### src/rtl/tetris_input_pkg.sv
// Shared command/state encoding, key codes and FSM types for the tetris input front end.
// Optional echo port feature is selected with TETRIS_INPUT_ECHO_EN.
package tetris_input_pkg;

  typedef enum logic [3:0] {
    NONE      = 4'd0,
    IDLE      = 4'd1,
    PLAY      = 4'd2,
    PAUSE     = 4'd3,
    GAMEOVER  = 4'd4,
    LEFT      = 4'd5,
    RIGHT     = 4'd6,
    DOWN      = 4'd7,
    ROTATE    = 4'd8,
    HARD_DROP = 4'd9,
    HOLD      = 4'd10,
    NEW_GAME  = 4'd11
  } state_type;

  typedef enum logic {ARB_IDLE, ARB_GAP} arb_state_e;

  typedef enum logic [1:0] {REL, HELD, RPT} rpt_state_e;

  localparam int unsigned NUM_BTN = 4;

  localparam logic [7:0] KEY_A     = 8'h61;
  localparam logic [7:0] KEY_D     = 8'h64;
  localparam logic [7:0] KEY_S     = 8'h73;
  localparam logic [7:0] KEY_W     = 8'h77;
  localparam logic [7:0] KEY_SPACE = 8'h20;
  localparam logic [7:0] KEY_C     = 8'h63;
  localparam logic [7:0] KEY_P     = 8'h70;
  localparam logic [7:0] KEY_N     = 8'h6e;
  localparam logic [7:0] KEY_G     = 8'h67;

  // Case-insensitive ASCII to command; unmapped bytes give NONE.
  function automatic state_type key_to_cmd(input logic [7:0] b);
    logic [7:0] lc;
    lc = (b >= 8'h41 && b <= 8'h5a) ? (b | 8'h20) : b;
    case (lc)
      KEY_A:     return LEFT;
      KEY_D:     return RIGHT;
      KEY_S:     return DOWN;
      KEY_W:     return ROTATE;
      KEY_SPACE: return HARD_DROP;
      KEY_C:     return HOLD;
      KEY_P:     return PAUSE;
      KEY_N:     return NEW_GAME;
      default:   return NONE;
    endcase
  endfunction

  function automatic logic [7:0] cmd_to_key(input state_type cmd);
    case (cmd)
      LEFT:      return KEY_A;
      RIGHT:     return KEY_D;
      DOWN:      return KEY_S;
      ROTATE:    return KEY_W;
      HARD_DROP: return KEY_SPACE;
      HOLD:      return KEY_C;
      PAUSE:     return KEY_P;
      NEW_GAME:  return KEY_N;
      default:   return 8'h00;
    endcase
  endfunction

  function automatic state_type btn_to_cmd(input logic [1:0] idx);
    case (idx)
      2'd0:    return RIGHT;
      2'd1:    return DOWN;
      2'd2:    return LEFT;
      default: return ROTATE;
    endcase
  endfunction

  function automatic logic cmd_allowed(input state_type cmd, input state_type st);
    case (st)
      PLAY:    return 1'b1;
      PAUSE:   return (cmd == PAUSE) || (cmd == NEW_GAME);
      default: return cmd == NEW_GAME;
    endcase
  endfunction

endpackage

### src/rtl/tetris_input_if.sv
// UART byte, game state and command stream between the input block and the game core.
// Echo signals exist only when TETRIS_INPUT_ECHO_EN is defined.
interface tetris_input_if;
  import tetris_input_pkg::*;

  logic [7:0] rx_data;
  logic       rx_valid;
  state_type  state;
  state_type  control;
  logic [7:0] cmd_count;
`ifdef TETRIS_INPUT_ECHO_EN
  logic [7:0] tx_data;
  logic       tx_valid;
  logic       tx_ready;

  modport slave  (input rx_data, rx_valid, state, tx_ready,
                  output control, cmd_count, tx_data, tx_valid);
  modport master (output rx_data, rx_valid, state, tx_ready,
                  input control, cmd_count, tx_data, tx_valid);
`else
  modport slave  (input rx_data, rx_valid, state, output control, cmd_count);
  modport master (output rx_data, rx_valid, state, input control, cmd_count);
`endif
endinterface

### src/rtl/tetris_input_btn_repeat.sv
// One button: 2-FF synchronizer, stability debounce and press/auto-repeat request FSM.
module tetris_input_btn_repeat
  import tetris_input_pkg::*;
#(
  parameter int unsigned DEB_CYC       = 500000,
  parameter int unsigned REPEAT_DELAY  = 12500000,
  parameter int unsigned REPEAT_PERIOD = 5000000,
  parameter bit          REPEAT_EN     = 1'b1
) (
  input  logic clk,
  input  logic reset_n,
  input  logic btn_raw,
  output logic req_c
);

  localparam int unsigned DW   = $clog2(DEB_CYC) + 1;
  localparam int unsigned TMAX = (REPEAT_DELAY > REPEAT_PERIOD) ? REPEAT_DELAY : REPEAT_PERIOD;
  localparam int unsigned TW   = $clog2(TMAX) + 1;

  logic          sync1_q, sync2_q;
  logic          deb_q, deb_d;
  logic [DW-1:0] deb_cnt_q, deb_cnt_d;
  rpt_state_e    state_q, state_d;
  logic [TW-1:0] tmr_q, tmr_d;

  always_ff @(posedge clk or negedge reset_n) begin
    if (!reset_n) begin
      sync1_q   <= 1'b0;
      sync2_q   <= 1'b0;
      deb_q     <= 1'b0;
      deb_cnt_q <= '0;
      state_q   <= REL;
      tmr_q     <= '0;
    end else begin
      sync1_q   <= btn_raw;
      sync2_q   <= sync1_q;
      deb_q     <= deb_d;
      deb_cnt_q <= deb_cnt_d;
      state_q   <= state_d;
      tmr_q     <= tmr_d;
    end
  end

  // Level flips only after DEB_CYC consecutive cycles of disagreement.
  always_comb begin
    deb_d     = deb_q;
    deb_cnt_d = deb_cnt_q;
    if (sync2_q == deb_q) begin
      deb_cnt_d = '0;
    end else if (deb_cnt_q == DW'(DEB_CYC - 1)) begin
      deb_d     = sync2_q;
      deb_cnt_d = '0;
    end else begin
      deb_cnt_d = deb_cnt_q + DW'(1);
    end
  end

  always_comb begin
    state_d = state_q;
    tmr_d   = tmr_q;
    req_c   = 1'b0;
    case (state_q)
      REL: begin
        if (deb_q) begin
          state_d = HELD;
          tmr_d   = '0;
          req_c   = 1'b1;
        end
      end
      HELD: begin
        if (!deb_q) begin
          state_d = REL;
        end else if (REPEAT_EN && tmr_q == TW'(REPEAT_DELAY - 1)) begin
          state_d = RPT;
          tmr_d   = '0;
          req_c   = 1'b1;
        end else if (REPEAT_EN) begin
          tmr_d = tmr_q + TW'(1);
        end
      end
      RPT: begin
        if (!deb_q) begin
          state_d = REL;
        end else if (tmr_q == TW'(REPEAT_PERIOD - 1)) begin
          tmr_d = '0;
          req_c = 1'b1;
        end else begin
          tmr_d = tmr_q + TW'(1);
        end
      end
      default: state_d = REL;
    endcase
  end

endmodule

### src/rtl/tetris_input.sv
// Tetris command source: buttons, UART keys and gravity merged into a spaced, state-gated pulse stream.
// Define TETRIS_INPUT_ECHO_EN to add the tx_data/tx_valid/tx_ready key echo.
module tetris_input
  import tetris_input_pkg::*;
#(
  parameter int unsigned DEB_CYC       = 500000,
  parameter int unsigned REPEAT_DELAY  = 12500000,
  parameter int unsigned REPEAT_PERIOD = 5000000,
  parameter int unsigned GRAVITY_CYC   = 25000000,
  parameter int unsigned CMD_GAP       = 64
) (
  input  logic               clk,
  input  logic               reset_n,
  input  logic [NUM_BTN-1:0] usr_btn,
  tetris_input_if.slave      bus
);

  localparam int unsigned GW  = $clog2(GRAVITY_CYC) + 1;
  localparam int unsigned GPW = $clog2(CMD_GAP) + 1;

  logic [NUM_BTN-1:0] req_c;
  state_type          st;
  state_type          rx_cmd;

  arb_state_e         arb_q, arb_d;
  logic [GPW-1:0]     gap_q, gap_d;
  state_type          control_q, control_d;
  logic [7:0]         cmd_count_q, cmd_count_d;
  logic [NUM_BTN-1:0] btn_pend_q, btn_pend_d;
  state_type          uart_q, uart_d;
  logic               grav_pend_q, grav_pend_d;
  logic [GW-1:0]      grav_cnt_q, grav_cnt_d;

  logic [NUM_BTN-1:0] btn_allow, btn_elig, issue_btn;
  logic               issue_uart, issue_grav, grav_hit;

  for (genvar gi = 0; gi < NUM_BTN; gi++) begin : g_btn
    tetris_input_btn_repeat #(
      .DEB_CYC      (DEB_CYC),
      .REPEAT_DELAY (REPEAT_DELAY),
      .REPEAT_PERIOD(REPEAT_PERIOD),
      .REPEAT_EN    (gi != 3)
    ) u_btn (
      .clk    (clk),
      .reset_n(reset_n),
      .btn_raw(usr_btn[gi]),
      .req_c  (req_c[gi])
    );
  end

  assign st     = bus.state;
  assign rx_cmd = key_to_cmd(bus.rx_data);

  always_ff @(posedge clk or negedge reset_n) begin
    if (!reset_n) begin
      arb_q       <= ARB_IDLE;
      gap_q       <= '0;
      control_q   <= NONE;
      cmd_count_q <= 8'd0;
      btn_pend_q  <= '0;
      uart_q      <= NONE;
      grav_pend_q <= 1'b0;
      grav_cnt_q  <= '0;
    end else begin
      arb_q       <= arb_d;
      gap_q       <= gap_d;
      control_q   <= control_d;
      cmd_count_q <= cmd_count_d;
      btn_pend_q  <= btn_pend_d;
      uart_q      <= uart_d;
      grav_pend_q <= grav_pend_d;
      grav_cnt_q  <= grav_cnt_d;
    end
  end

  // Arbiter, pending capture with state gating, and gravity timer.
  always_comb begin
    arb_d       = arb_q;
    gap_d       = gap_q;
    control_d   = NONE;
    cmd_count_d = cmd_count_q;
    issue_uart  = 1'b0;
    issue_btn   = '0;
    issue_grav  = 1'b0;
    grav_hit    = 1'b0;
    grav_cnt_d  = grav_cnt_q;
    uart_d      = uart_q;

    for (int i = 0; i < NUM_BTN; i++) begin
      btn_allow[i] = cmd_allowed(btn_to_cmd(2'(i)), st);
      btn_elig[i]  = btn_pend_q[i] & btn_allow[i];
    end

    case (arb_q)
      ARB_IDLE: begin
        if (uart_q != NONE && cmd_allowed(uart_q, st)) begin
          issue_uart = 1'b1;
          control_d  = uart_q;
        end else if (|btn_elig) begin
          issue_btn = btn_elig & (~btn_elig + NUM_BTN'(1));
          for (int i = 0; i < NUM_BTN; i++) begin
            if (issue_btn[i]) control_d = btn_to_cmd(2'(i));
          end
        end else if (grav_pend_q && st == PLAY) begin
          issue_grav = 1'b1;
          control_d  = DOWN;
        end
        if (control_d != NONE) begin
          arb_d       = ARB_GAP;
          gap_d       = '0;
          cmd_count_d = cmd_count_q + 8'd1;
        end
      end
      ARB_GAP: begin
        if (gap_q == GPW'(CMD_GAP - 1)) arb_d = ARB_IDLE;
        else                            gap_d = gap_q + GPW'(1);
      end
      default: arb_d = ARB_IDLE;
    endcase

    // A request arriving with its own issue re-arms the flag.
    btn_pend_d = (btn_pend_q & ~issue_btn & btn_allow) | (req_c & btn_allow);

    if (bus.rx_valid && rx_cmd != NONE && cmd_allowed(rx_cmd, st)) begin
      uart_d = rx_cmd;
    end else if (issue_uart || !cmd_allowed(uart_q, st)) begin
      uart_d = NONE;
    end

    if (st != PLAY) begin
      grav_cnt_d = '0;
    end else if (control_d == DOWN || control_d == HARD_DROP) begin
      grav_cnt_d = '0;
    end else if (grav_cnt_q == GW'(GRAVITY_CYC - 1)) begin
      grav_cnt_d = '0;
      grav_hit   = 1'b1;
    end else begin
      grav_cnt_d = grav_cnt_q + GW'(1);
    end
    grav_pend_d = (grav_pend_q & ~issue_grav & (st == PLAY)) | grav_hit;
  end

  assign bus.control   = control_q;
  assign bus.cmd_count = cmd_count_q;

`ifdef TETRIS_INPUT_ECHO_EN
  logic [7:0] tx_data_q, tx_data_d;
  logic       tx_valid_q, tx_valid_d;

  always_ff @(posedge clk or negedge reset_n) begin
    if (!reset_n) begin
      tx_data_q  <= 8'h00;
      tx_valid_q <= 1'b0;
    end else begin
      tx_data_q  <= tx_data_d;
      tx_valid_q <= tx_valid_d;
    end
  end

  // Single-entry echo buffer; a new command overwrites an unsent one.
  always_comb begin
    tx_data_d  = tx_data_q;
    tx_valid_d = tx_valid_q;
    if (control_d != NONE) begin
      tx_data_d  = issue_grav ? KEY_G : cmd_to_key(control_d);
      tx_valid_d = 1'b1;
    end else if (bus.tx_ready) begin
      tx_valid_d = 1'b0;
    end
  end

  assign bus.tx_data  = tx_data_q;
  assign bus.tx_valid = tx_valid_q;
`endif

endmodule

### src/flat_wrapper.sv
// flat-port wrapper written by rule: the top's interface ports become plain ports
module tetris_input_flat import tetris_input_pkg::*;
#(
  parameter int unsigned DEB_CYC       = 500000,
  parameter int unsigned REPEAT_DELAY  = 12500000,
  parameter int unsigned REPEAT_PERIOD = 5000000,
  parameter int unsigned GRAVITY_CYC   = 25000000,
  parameter int unsigned CMD_GAP       = 64
)
  (clk, reset_n, usr_btn, bus_rx_data, bus_rx_valid, bus_state, bus_control, bus_cmd_count);
  tetris_input_if bus_i ();
  input  logic clk;
  input  logic reset_n;
  input  logic [NUM_BTN-1:0] usr_btn;
  input wire logic [$bits(bus_i.rx_data)-1:0] bus_rx_data;
  input wire logic [$bits(bus_i.rx_valid)-1:0] bus_rx_valid;
  input wire logic [$bits(bus_i.state)-1:0] bus_state;
  output wire logic [$bits(bus_i.control)-1:0] bus_control;
  output wire logic [$bits(bus_i.cmd_count)-1:0] bus_cmd_count;
  assign bus_i.rx_data = bus_rx_data;
  assign bus_i.rx_valid = bus_rx_valid;
  assign bus_i.state = bus_state;
  assign bus_control = bus_i.control;
  assign bus_cmd_count = bus_i.cmd_count;
  tetris_input #(.DEB_CYC(DEB_CYC), .REPEAT_DELAY(REPEAT_DELAY), .REPEAT_PERIOD(REPEAT_PERIOD), .GRAVITY_CYC(GRAVITY_CYC), .CMD_GAP(CMD_GAP)) u_core (.clk(clk), .reset_n(reset_n), .usr_btn(usr_btn), .bus(bus_i));
endmodule
### config.mk
export PLATFORM = asap7
export DESIGN_NAME = tetris_input_flat
export DESIGN_NICKNAME = d
export VERILOG_FILES = /design/src/rtl/tetris_input_pkg.sv /design/src/rtl/tetris_input_if.sv /design/src/rtl/tetris_input_btn_repeat.sv /design/src/rtl/tetris_input.sv /design/src/flat_wrapper.sv
export SDC_FILE = /design/constraint.sdc
export NUM_CORES = 1
export LEC_CHECK = 0
export ABC_AREA = 1
export BUFFER_PORTS_ARGS = -buffer_cell BUFx3_ASAP7_75t_R
export CAP_MARGIN = 20
export CORE_ASPECT_RATIO = 0.8
export CORE_MARGIN = 0.5
export CORE_UTILIZATION = 40
export CORNER = BC
export CTS_BUF_LIST = BUFx8_ASAP7_75t_R
export CTS_CLUSTER_SIZE = 12
export DETAILED_ROUTE_END_ITERATION = 8
export GPL_ROUTABILITY_DRIVEN = 0
export HOLD_SLACK_MARGIN = 10.0
export PLACE_DENSITY_LB_ADDON = 0.3
export SYNTH_ARGS = -nofsm -noshare
export SYNTH_HDL_FRONTEND = slang
export SYNTH_SLANG_ARGS = --single-unit
### constraint.sdc
# times in ps, capacitances in fF
create_clock -name clk -period 270 [get_ports clk]
set_clock_uncertainty 10 [all_clocks]
set_input_delay 0 -clock clk [delete_from_list [all_inputs] [get_ports clk]]
set_output_delay 0 -clock clk [all_outputs]
set_load 1 [all_outputs]
# [Yosys cells after proc, flatten, opt, wreduce, memory -nomap -nowiden]
# Index checks and enable logic that the tools add are counted.
[totals] register_bits=255 in_bits=19 output_inout_bits=12 wordCells=275
[classes] addsub=12 n_lt_le_gt_ge=2 n_eq_ne=62 n_mux=109 bitwise_logic=20 reduce_logical=38
[op_table] operator="$mux W25" count=18
[op_table] operator="$pmux W25 S3" count=3
[op_table] operator="$mux W20" count=8
[op_table] operator="$add A25 B1 Y25 const B" count=4
[op_table] operator="$eq A25 B23 Y1 const B" count=4
[op_table] operator="$add A20 B1 Y20 const B" count=4
[op_table] operator="$eq A20 B19 Y1 const B" count=4
[op_table] operator="$mux W26" count=3
[op_table] operator="$eq A25 B24 Y1 const B" count=3
[op_table] operator="$eq A8 B7 Y1 const B" count=7
[op_table] operator="$pmux W25 S2" count=1
[op_table] operator="$mux W4" count=10
[op_table] operator="$mux W1" count=32
[op_table] operator="$ne A2 B2 Y1 const B" count=16
[op_table] operator="$pmux W4 S8" count=1
[op_table] operator="$mux W2" count=14
[op_table] operator="$add A26 B1 Y26 const B" count=1
[op_table] operator="$eq A26 B25 Y1 const B" count=1
[op_table] operator="$pmux W2 S3" count=3
[op_table] operator="$and A4 B4 Y4" count=4
[op_table] operator="$eq A4 B2 Y1 const B" count=4
[op_table] operator="$mux W7" count=2
[op_table] operator="$pmux W7 S2" count=1
[op_table] operator="$reduce_and A2 Y1" count=7
[op_table] operator="other kinds (36)" count=88

# [Depth between registers and ports, before layout]
# Gate-level depths: netlist of run 1.
[depth] depth_word=19 mapped_depth=13 depth_no_buf=12

# [By module]
# From an unflattened synthesis of run 1, not the netlist that was laid out.
[unflattened] cells_unflattened=1772 hier_area_um2=234.213
[modules_own_cells] module="tetris_input_btn_repeat at u_core.g_btn[0].u_btn ..." n_inst=3 cells_per_inst=396 area_each_um2=51.876 seq_area_each_um2=18.954
[modules_own_cells] module="tetris_input" n_inst=1 cells_per_inst=412 area_each_um2=54.617 seq_area_each_um2=20.849
[modules_own_cells] module="tetris_input_btn_repeat at u_core.g_btn[3].u_btn" n_inst=1 cells_per_inst=172 area_each_um2=23.970 seq_area_each_um2=9.098

# [Worst setup path after synthesis of run 1]
# No wires, ideal clock.
[synth_path] path_type="register to register" startpoint="register u_core.g_btn[0].u_btn.tmr_q[12]" endpoint="register u_core.g_btn[0].u_btn.tmr_q[13]" setup_ps=15.2 arrival_time_ps=235.6 t_required_ps=244.8 slack_ps=9.2 path_stages_with_launch=11 n_path_buf=1 period_less_slack_ps=260.8 cell_sequence="DFFASRHQNx1 NOR2x1 AND5x1 AOI21x1 NAND2x1 NAND2x2 NOR2x1 INVx2 BUFx3 OAI21x1 AOI21x1"
[synth_via] elab_chain_len=4 elab_cells_between_ends=8 cone_classes="1 x add/sub; 2 x eq/ne; 5 x mux"
[synth_lines] item="start: declaration" line="tetris_input_btn_repeat.sv:24" rtl="logic [TW-1:0] tmr_q, tmr_d;"
[synth_lines] item="start signal: assignment" line="tetris_input_btn_repeat.sv:40" rtl="tmr_q <= tmr_d;"
[synth_lines] item="$add A25 B1 Y25, or another cell as far along" line="tetris_input_btn_repeat.sv:78, tetris_input_btn_repeat.sv:88"
[synth_lines] item="$mux W25 (on tied branches)" line="tetris_input_btn_repeat.sv:84, tetris_input_btn_repeat.sv:73"
[synth_lines] item="$mux W25 (on tied branches)" line="tetris_input_btn_repeat.sv:82, tetris_input_btn_repeat.sv:71"
[synth_lines] item="$pmux W25 S3 (*)" line="tetris_input_btn_repeat.sv:62" rtl="case (state_q)"
# Mark *: on every way between the ends. The rest lies on a longest branch, timed or not. The select of a mux whose other input is x is not followed.
# A chain may end at the register's enable or synchronous reset.

# [Final worst setup path of run 1]
[layout_path] startpoint="register u_core.uart_q[2]" endpoint="register u_core.grav_cnt_q[19]"
[layout_via] elab_chain_len=12 elab_cells_between_ends=15 cone_classes="4 x eq/ne; 7 x mux; 4 x reduce/logical"
[layout_lines] item="start: declaration" line="tetris_input.sv:30" rtl="state_type uart_q, uart_d;"
[layout_lines] item="start signal: assignment" line="tetris_input.sv:70" rtl="uart_q <= uart_d;"
[layout_lines] item="$eq A4 B2 Y1 or $eq A4 B4 Y1 (tied branches)" line="tetris_input_pkg.sv:79, tetris_input_pkg.sv:80"
[layout_lines] item="$logic_or A1 B1 Y1" line="tetris_input_pkg.sv:79" rtl="PAUSE: return (cmd == PAUSE) || (cmd == NEW_GAME);"
[layout_lines] item="$pmux W1 S2" line="tetris_input_pkg.sv:77" rtl="case (st)"
[layout_lines] item="$mux W1" line="tetris_input.sv:94" rtl="case (arb_q)"
[layout_lines] item="$logic_and A1 B1 Y1" line="tetris_input.sv:96" rtl="if (uart_q != NONE && cmd_allowed(uart_q, st)) begin"
[layout_lines] item="$mux W4 (*)" line="tetris_input.sv:96"
[layout_lines] item="$mux W4 (*) (2 in a row)" line="tetris_input.sv:94"
[layout_lines] item="$eq A4 B3 Y1 or $eq A4 B4 Y1 (tied branches)" line="tetris_input.sv:132" rtl="end else if (control_d == DOWN || control_d == HARD_DROP) begin"
[layout_lines] item="$logic_or A1 B1 Y1 (*)" line="tetris_input.sv:132"
[layout_lines] item="$mux W26 (*)" line="tetris_input.sv:132"
[layout_lines] item="$mux W26 (*)" line="tetris_input.sv:130" rtl="if (st != PLAY) begin"
[layout_lines] item="net u_core.grav_cnt_d[19]" line="tetris_input.sv:32" rtl="logic [GW-1:0] grav_cnt_q, grav_cnt_d;"
[layout_lines] item="end signal: assignment" line="tetris_input.sv:72" rtl="grav_cnt_q <= grav_cnt_d;"
[layout_lines] item="end: declaration" line="tetris_input.sv:32"
# The timed path passes the listed nets; every way through them passes the cells marked *. The select of a mux whose other input is x is not followed.

==> run metrics, run 1 <==
status finished clean; #FFs+latches synth 229; vias per cell 6.61; share of post-route cells with drive strength above 1 20.7%; global route total overflow 0; FF-to-FF path depth 12; Worst-Skew Late Latency 65 ps; ys async rst share 100%; setup slack after layout 7.47 ps; Synth cell types 38; drt pass-1 iters 4; static power due to leakage 112 nW; synthesis warning total 1; r2r startpoint u_core.uart_q[2]; crit path max fanout 9; Fmax 3810 MHz; Final Hold Fails 0; Top FF cell, synth DFFASRHQNx1; Final Hold Slack 11.0 ps; Post-DP Area 215 µm²; Die Wd 25.8 µm; reg2reg end u_core.grav_cnt_q[19]; final cell count without fillers 2012; post-synth top area share 44.0%; Final Setup Violations 0; Slew Viols, Final 0; Avg Inst Size Synth 0.136 µm²; Post-Place Worst Slack 4.57 ps; Die Area 539 µm²; crit path kind flop to flop; Reg2Reg Setup Slack 7 ps; vias 13294; WL/cell 1.65 µm; Core Rows 73; global-route wire length before repair 5590 µm; Rel. slew slack 17.4%; Die Y 20.9 µm; register area 86.8 µm²; final core utilization 47.0%; Setup crit end kind flop; largest cells by area after synthesis DFFASRHQNx1 (44%), NAND2x1 (7.3%), AND3x1 (6.8%), NOR2x1 (6.6%), INVx1 (5.8%); Initial DRC Count 327; port bufs 30; critical path launch point type flop; drc violations 0; CTS tree done; Setup TNS 0 ps; VDD IR-drop max 0.00385 V; sequential fraction of the synthesis area 44.0%; Area Overhead vs Synth 16.3%; synth cell count leaders INVx1 (261), DFFASRHQNx1 (229), NAND2x1 (164), AND3x1 (154), NOR2x1 (148); most frequent cell after synthesis INVx1; Starting Density 40.5%; Max-Cap Viols 0; final WL 3310 µm; Arr. time, crit path 302 ps; # fillers 2495; Core Region 487 µm²; io pins 31; clock buffer depth 3; Root Buffer BUFx8; GRT Total Usage 7.49%; Power Dens Cells 8620 nW/µm²; CP required 309 ps; number of inserted diodes 0; Clock transition at path regs 12 ps; Slowest cell on crit path DFFASRHQNx1; TritonCTS Buffers 28; Tightest Hold Check Type input pin to asynchronous set/reset pin; Synth Instances 1454; Buf+Inv Stages, Crit Path 3; overall power 1.98 mW; Worst Tran Pin Value 264 ps; design area 229 µm²; Synth area leader DFFASRHQNx1; placed instance count 1874; H-tree depth 1; cells along the critical path INVx2 > NOR2x1 > AND2x2 > AO21x2 > NAND2x2 > INVx2 > OAI21x1 > NOR3x1 > OAI21x1 > NAND3x2 > BUFx6f > NOR2x2; ANT nets after route 0; fin crit share 97.2%; Mapped Area 197 µm²; slowest stage delay, CP 49 ps; NumNets Final 1863; Clock Sinks 229; vias in the first global route 12151; Worst path top cell family by delay simple AND/OR/NAND/NOR gates; fin crit period 263 ps; largest net degree at the start of global routing 65; DP Wirelength 2370 µm; multi-input logic area 97.0 µm²
power by group:
group          switching, mW  internal (mW)
registers            0.00605          0.724
clock network          0.502          0.607
logic                 0.0950         0.0422
final cells by class:
type                       instances  area share (%)
clock buffer                      35            2.67
clock inverter                    17           0.598
inverter                         264            5.07
multi-input combinational        944            42.3
sequential                       229            37.9
tap                              146            1.86
tie                              229            4.37
timing repair buffer             148            5.31
cell families after synthesis:
logic type,share of synthesized area [%]
simple gates,32.6
other cells,0.0222
buf+inv,6.79
xor+xnor,3.82
compound gates,12.8
flops,44.0
worst max-delay path by stage:
stage	start	endpoint	slack, ps	cells past startpoint
2_1_floorplan	u_core.g_btn[0].u_btn.tmr_q[12]	u_core.g_btn[0].u_btn.tmr_q[13]	9	10
3_3_place_gp	u_core.uart_q[2]	u_core.grav_cnt_q[25]	7	12
3_5_place_dp	u_core.uart_q[2]	u_core.grav_cnt_q[19]	5	12
4_1_cts	u_core.uart_q[2]	u_core.grav_cnt_q[19]	3	12
5_1_grt	u_core.uart_q[2]	u_core.grav_cnt_q[19]	-0.6	12
6_report	u_core.uart_q[2]	u_core.grav_cnt_q[19]	7	12
sequential cells by signal, indices dropped and copies added, names as in the netlist:
signal and flops:
u_core.gap_q 7, u_core.bus.control 4, u_core.grav_pend_q 1, u_core.g_btn.u_btn.deb_q 4, u_core.g_btn.u_btn.deb_cnt_q 80, u_core.g_btn.u_btn.sync1_q 4
u_core.uart_q 4, u_core.g_btn.u_btn.tmr_q 75, u_core.g_btn.u_btn.sync2_q 4, u_core.g_btn.u_btn.state_q 7, u_core.grav_cnt_q 26, u_core.btn_pend_q 4
u_core.bus.cmd_count 8, u_core.arb_q 1
layout by cell type (no fill, tap or decap), types with 32 or more instances in the layout:
master | synthesis | final
BUFx2 | 9 | 83
DFFASRHQNx1 | 229 | 229
AND4x1 | 32 | 32
BUFx8 | 0 | 35
AND3x1 | 154 | 154
AO21x1 | 64 | 64
XOR2x2 | 40 | 40
INVx1 | 261 | 259
AOI21x1 | 32 | 32
NAND2x1 | 164 | 164
BUFx3 | 1 | 57
OA21x2 | 36 | 36
TIEHIx1 | 1 | 229
NOR2x1 | 148 | 148
OAI21x1 | 77 | 77
AND2x2 | 49 | 49
tightest hold or removal path, cell delays in order:
cell,delay (ps)
BUFx2,10
BUFx2,11
BUFx2,11
BUFx2,12
BUFx5,14
BUFx2,13
BUFx3,39
what timing repair did:
action                                 CTS  global route
gates resized for setup                  0             3
setup buffers                            0             3
hold buffers                            83             0
endpoints found under the hold margin  271             0
setup endpoints to repair                0            30
routing by layer:
| layer | track usage, % | vias up | wire (µm) |
|---|---|---|---|
| M1 | - | 5270 | - |
| M3 | 14.4 | 454 | 1570 |
| M2 | 19.9 | 7499 | 1480 |
| M5 | 1.16 | 0 | 66 |
| M7 | 0 | - | 0 |
| M6 | 0 | 0 | 0 |
| M4 | 1.36 | 71 | 199 |
Power figures use the tool's default switching activity.
==> run 2, diff against run 1 <==
- ABC_AREA: 1 -> not set
==> run 2 against run 1 <==
  * The run now ends with setup timing unresolved
  * Sequential share of layout area up 3.1 points
  * Routed wire length down 9.0%
  * Synthesized area down 13%
  * Critical path type unchanged
  * Largest cell class is now sequential cells
  * Largest power group unchanged
==> run metrics, run 2 <==
synth cell count leaders DFFASRHQNx1 (229), AND3x1 (127), INVx1 (104), NAND2x1 (80), OR3x1 (72); Fmax 3680 MHz; CTS tree done; status finished with violations; ANT nets after route 0; Setup crit end kind flop; commonest cells after routing, fill and taps aside DFFASRHQNx1 (229), TIEHIx1 (229), BUFx3 (132); Worst Tran Pin Value 218 ps; Clock transition at path regs 12 ps; ys async rst share 100%; crit path kind flop to flop; Initial DRC Count 244; drt pass-1 iters 4; Final Setup Violations 1; Tightest Hold Check Type input pin to flop; #FFs+latches synth 229; Largest register FFs 80; port bufs 30; Final Hold Fails 0; overall power 2.03 mW; critical path launch point type flop; H-tree depth 1; drc violations 0; Max-Cap Viols 0; DP Wirelength 2060 µm; Reg2Reg Setup Slack -1 ps; Die Y 19.6 µm; sequential fraction of the synthesis area 50.4%; M2 wire length 1310 µm; fin crit share 101%; Synth cell types 32; Power Dens Cells 9560 nW/µm²; VDD IR-drop max 0.00304 V; vias per cell 6.88; post-synth top area share 50.4%; Die Area 473 µm²; failing checks setup timing; static power due to leakage 114 nW; Clock Sinks 229; Worst-Skew Late Latency 63 ps; design area 212 µm²; setup slack after layout -1.37 ps; Largest regs u_core.g_btn.u_btn.deb_cnt_q (80), u_core.g_btn.u_btn.tmr_q (75), u_core.grav_cnt_q (26); global route total overflow 0; Synth area leader DFFASRHQNx1; final core utilization 49.9%; clock buffer depth 3; GRT Total Usage 7.67%; crit path max fanout 3; Core Rows 68; Largest Register u_core.g_btn.u_btn.deb_cnt_q; Rel. slew slack 31.9%; TritonCTS Buffers 26; NumNets Final 1608; io pins 31; final WL 3010 µm; synthesis warning total 1; WL M4 195 µm; RSZ-0062 raised after global routing true; Setup TNS -1.37 ps; DR top layer M5; Core Region 424 µm²; global-route wire length before repair 5010 µm; largest cells by area after synthesis DFFASRHQNx1 (50%), AND3x1 (6.4%), XOR2x2 (5.7%), NAND2x1 (4.1%), OR3x1 (3.7%); Top FF cell, synth DFFASRHQNx1; Mapped Area 172 µm²; Die Wd 24.2 µm; Avg Inst Size Synth 0.153 µm²; WL/cell 1.73 µm; Synth Instances 1129; share of post-route cells with drive strength above 1 31.2%; fin crit period 271 ps; Arr. time, crit path 312 ps; vias 11990; number of inserted diodes 0; Area Overhead vs Synth 22.9%; largest net degree at the start of global routing 61; M3 routed WL 1440 µm; vias in the first global route 11024; Slew Viols, Final 0; most frequent cell after synthesis DFFASRHQNx1; Post-Place Worst Slack -0.382 ps; Post-DP Area 197 µm²; CP required 310 ps; Root Buffer BUFx8; Starting Density 40.6%
## run 2: worst paths after layout
kind                                                          from                                   to  depth (start not counted)
worst min-delay path                                bus_rx_data[4]                     u_core.uart_q[2]                          7
max in group asynchronous                                  reset_n                u_core.bus.control[1]                          8
worst max-delay path            u_core.g_btn[2].u_btn.deb_cnt_q[4]  u_core.g_btn[2].u_btn.deb_cnt_q[19]                          7
worst max register to register  u_core.g_btn[2].u_btn.deb_cnt_q[4]  u_core.g_btn[2].u_btn.deb_cnt_q[19]                          7
worst min register to register       u_core.g_btn[3].u_btn.sync1_q        u_core.g_btn[3].u_btn.sync2_q                          1
min in group asynchronous                                  reset_n   u_core.g_btn[0].u_btn.deb_cnt_q[9]                          8
## run 2: cell families (layout without fill, tap and decap cells)
| group | count (synthesis) | in the layout | synth area share (%) |
|---|---|---|---|
| xor+xnor | 77 | 77 | 7.17 |
| simple gates | 568 | 568 | 30.7 |
| flops | 229 | 229 | 50.4 |
| other cells | 1 | 229 | 0.0254 |
| compound gates | 121 | 122 | 7.87 |
| buf+inv | 133 | 383 | 3.87 |
## run 2: where the power goes
group          leakage, nW  switching [mW]  total (mW)  internal (mW)
clock                 6.35           0.448        1.13          0.685
combinational         84.2          0.0936       0.149         0.0557
sequential            23.3         0.00446       0.743          0.738
total                  114           0.546        2.03           1.48
## run 2: layout make-up
cell class	count	area (µm²)
fillers	2135	213
flip-flops and latches	229	86.8
multi-input cells	767	79.0
repair buffers	232	19.9
tie cells	229	10.0
clock buffers	41	7.17
inverters	104	4.55
well taps	136	3.97
clock inverters	6	0.277
## run 2: repair_timing
action                                  4_1_cts  5_1_grt
gates resized for setup                       0        3
hold buffers                                 92        0
cloned                                        0        1
pin swaps                                     6        6
setup buffers                                 4        3
endpoints found under the setup margin        5       25
hold endpoints to repair                    274        0
## run 2: per-layer routing
metal  global-route usage [%]  up-vias
M1                          -     4627
M2                       20.2     6826
M3                       14.9      475
M4                       1.35       62
M5                       1.28        0
M6                          0        0
M7                          0        -
## run 2: critical path, cell delays in order, from the launching register on
cell and delay (ps):
DFFASRHQNx1 43, OR5x2 41, OR5x1 30, OR4x2 31
OR5x1 33, OR4x2 33, XOR2x2 24, AND2x2 14
## run 2: through the flow
stage | cells | hold WS, ps
after global routing | 1744 | 15.2
final | 1744 | 16.3
after CTS | 1740 | 10.5
after global placement | 1597 | -9.80
after floorplan | 1357 | -26.9
after detailed placement | 1597 | -9.77
==> run 3, diff against run 2 <==
--- a/config.mk
+++ b/config.mk
@@ -20,3 +20,5 @@
 export SYNTH_ARGS = -nofsm -noshare
 export SYNTH_HDL_FRONTEND = slang
+export SYNTH_HIERARCHICAL = 1
+export SYNTH_MINIMUM_KEEP_SIZE = 0
 export SYNTH_SLANG_ARGS = --single-unit
--- a/constraint.sdc
+++ b/constraint.sdc
@@ -4,3 +4,3 @@
 set_input_delay 0 -clock clk [delete_from_list [all_inputs] [get_ports clk]]
 set_output_delay 0 -clock clk [all_outputs]
-set_load 1 [all_outputs]
+set_load 10 [all_outputs]
==> run 3 against run 2 <==
  * The run now ends clean
  * Routed wire length up 3.1%
  * Synthesized area up 3.9%
  * Sequential share of layout area up 0.056 points
  * Critical path depth up 1
  * Clock-buffer cell count down 8
  * Sequential power up 0.7%
  * Register-to-register slack better by 6 ps
  * Critical path type unchanged
==> run metrics, run 3 <==
Core Region 440 µm²; Die Area 491 µm²; DP Wirelength 2110 µm; NetSw 0.563 mW; vias per cell 7.14; ANT nets after route 0; synthesis warning total 37; Setup crit end kind flop; Root Buffer BUFx8; #FFs+latches synth 229; Rel. slew slack 20.0%; largest net degree at the start of global routing 74; CTS tree done; design area 211 µm²; Max-Cap Viols 0; cells along the critical path OR4x2 > OR5x1 > OR4x2 > BUFx3 > OR3x2 > OR2x2 > XNOR2x2 > AND2x2; WL/cell 1.76 µm; NumNets Final 1623; Core Rows 69; status finished clean; H-tree depth 1; net switching share of the total power 29.4%; Largest regs u_core/g_btn.u_btn/deb_cnt_q (80), u_core/g_btn.u_btn/tmr_q (75), u_core/grav_cnt_q (26); vias 12572; largest cells by area after synthesis DFFASRHQNx1 (49%), AND3x1 (6.9%), NAND2x1 (6.6%), OR3x1 (4.1%), OR4x1 (3.9%); Setup TNS 0 ps; Top FF cell, synth DFFASRHQNx1; Area Overhead vs Synth 18.2%; VDD IR-drop max 0.00299 V; Reg2Reg Setup Slack 4 ps; Worst Setup SP u_core/grav_cnt_q[3]; Mapped Area 179 µm²; # fillers 2226; commonest cells after routing, fill and taps aside DFFASRHQNx1 (229), TIEHIx1 (229), AND3x1 (142); Final Hold Slack 14.0 ps; vias in the first global route 11431; global-route wire length before repair 5240 µm; Starting Density 40.7%; Slowest cell on crit path DFFASRHQNx1; Tightest Hold Check Type input pin to flop; final core utilization 48.1%; Initial DRC Count 320; Slew Viols, Final 0; Largest register FFs 80; Worst-Skew Late Latency 64 ps; Power Dens Cells 9060 nW/µm²; share of post-route cells with drive strength above 1 27.4%; Flop pwr share 39.0%; post-synth top area share 48.5%; Arr. time, crit path 304 ps; CP required 309 ps; P_int 1.35 mW; crit path kind flop to flop; sequential fraction of the synthesis area 48.5%; Largest Register u_core/g_btn.u_btn/deb_cnt_q; global route total overflow 0; Fmax 3760 MHz; drt pass-1 iters 4; io pins 31; drc violations 0; Top cell by count, worst path OR4x2; Die Y 19.9 µm; Clock Sinks 229; clock buffer depth 3; Clock transition at path regs 13 ps; Die Wd 24.6 µm; Post-DP Area 198 µm²; Synth Instances 1208; synth cell count leaders DFFASRHQNx1 (229), AND3x1 (142), NAND2x1 (134), INVx1 (88), OR3x1 (83); Synth cell types 39; Final Hold Fails 0; Clock power frac 53.5%; fin crit share 98.4%; Synth area leader DFFASRHQNx1; RSZ-0062 raised after global routing true; Gate power share 7.5%; ys async rst share 100%; Avg Inst Size Synth 0.148 µm²; Worst Tran Pin Value 256 ps; most frequent cell after synthesis DFFASRHQNx1; hold wc startpoint bus_rx_data[4]; crit path max fanout 4; final WL 3110 µm; r2r startpoint u_core/grav_cnt_q[3]; critical path launch point type flop; Final Setup Violations 0; fin crit period 266 ps; number of inserted diodes 0; port bufs 30; slowest stage delay, CP 42 ps; GRT Total Usage 7.69%; TritonCTS Buffers 27; static power due to leakage 109 nW
run 3: layout make-up:
cell class              instances  area (µm²)  area share (%)
multi-input cells             847        85.0            40.2
inverters                      88        3.85            1.82
flip-flops and latches        229        86.8            41.1
well taps                     138        4.02            1.90
clock buffers                  33        5.77            2.73
repair buffers                182        15.2            7.19
clock inverters                14       0.729           0.345
tie cells                     229        10.0            4.74
run 3: stage by stage:
stage                     power (mW)  cells  setup WS (ps)
final                           1.92   1760           4.36
after global routing            1.98   1760         -0.842
after CTS                       1.93   1758         -0.963
after detailed placement       0.885   1620          -3.80
after global placement         0.884   1620          -2.96
after floorplan                0.840   1432          -23.4
run 3: routing by layer:
layer	wire (µm)	vias to the layer above	global-route usage (%)	part of all wire, %
M6	0	0	0	0
M2	1360	7145	20.5	44
M1	-	4798	-	-
M7	0	-	0	0
M5	67	0	1.08	2.2
M4	238	74	1.53	7.7
M3	1440	555	14.7	46
run 3: what timing repair did:
action / CTS / global route
endpoints found under the setup margin: 1 / 4
cloned: 0 / 0
hold endpoints to repair: 275 / 0
resized for setup: 0 / 0
hold buffers: 87 / 0
pin swaps: 6 / 7
setup buffers: 4 / 2
run 3: power by group through the flow:
stage | clock [mW] | sequential, mW | combinational (mW)
global placement | 0 | 0.764 | 0.120
CTS | 1.04 | 0.748 | 0.142
finish | 1.02 | 0.748 | 0.143
floorplan | 0 | 0.764 | 0.0759
detailed placement | 0 | 0.764 | 0.120
global route | 1.08 | 0.747 | 0.153
run 3: worst max-delay path, delay by kind of cell, from the launching register on:
family	cells	cell delay, ps
buffers and inverters	1	16
and+or+nand+nor	6	161
xor gates and xnor gates	1	22
DFF	1	42
run 3: logic make-up (layout without fill, tap and decap cells):
kind of cell	count (synthesis)	in the layout	synth area share, %
AND/OR/NAND/NOR	671	671	34.8
XOR/XNOR	50	50	4.51
buffers and inverters	127	317	3.85
flip-flops	229	229	48.5
other	5	229	0.122
AO/OA/AOI/OAI	126	126	8.17
run 3: path summary, 6_finish.rpt:
path                                                   end  cells after the start
max                                  u_core/grav_cnt_q[24]                      8
min                                       u_core/uart_q[1]                      7
max reg2reg                          u_core/grav_cnt_q[24]                      8
min reg2reg                  u_core/g_btn[3].u_btn/sync2_q                      1
max in group asynchronous  u_core/g_btn[0].u_btn/tmr_q[20]                      8
min in group asynchronous            u_core/grav_cnt_q[11]                      8
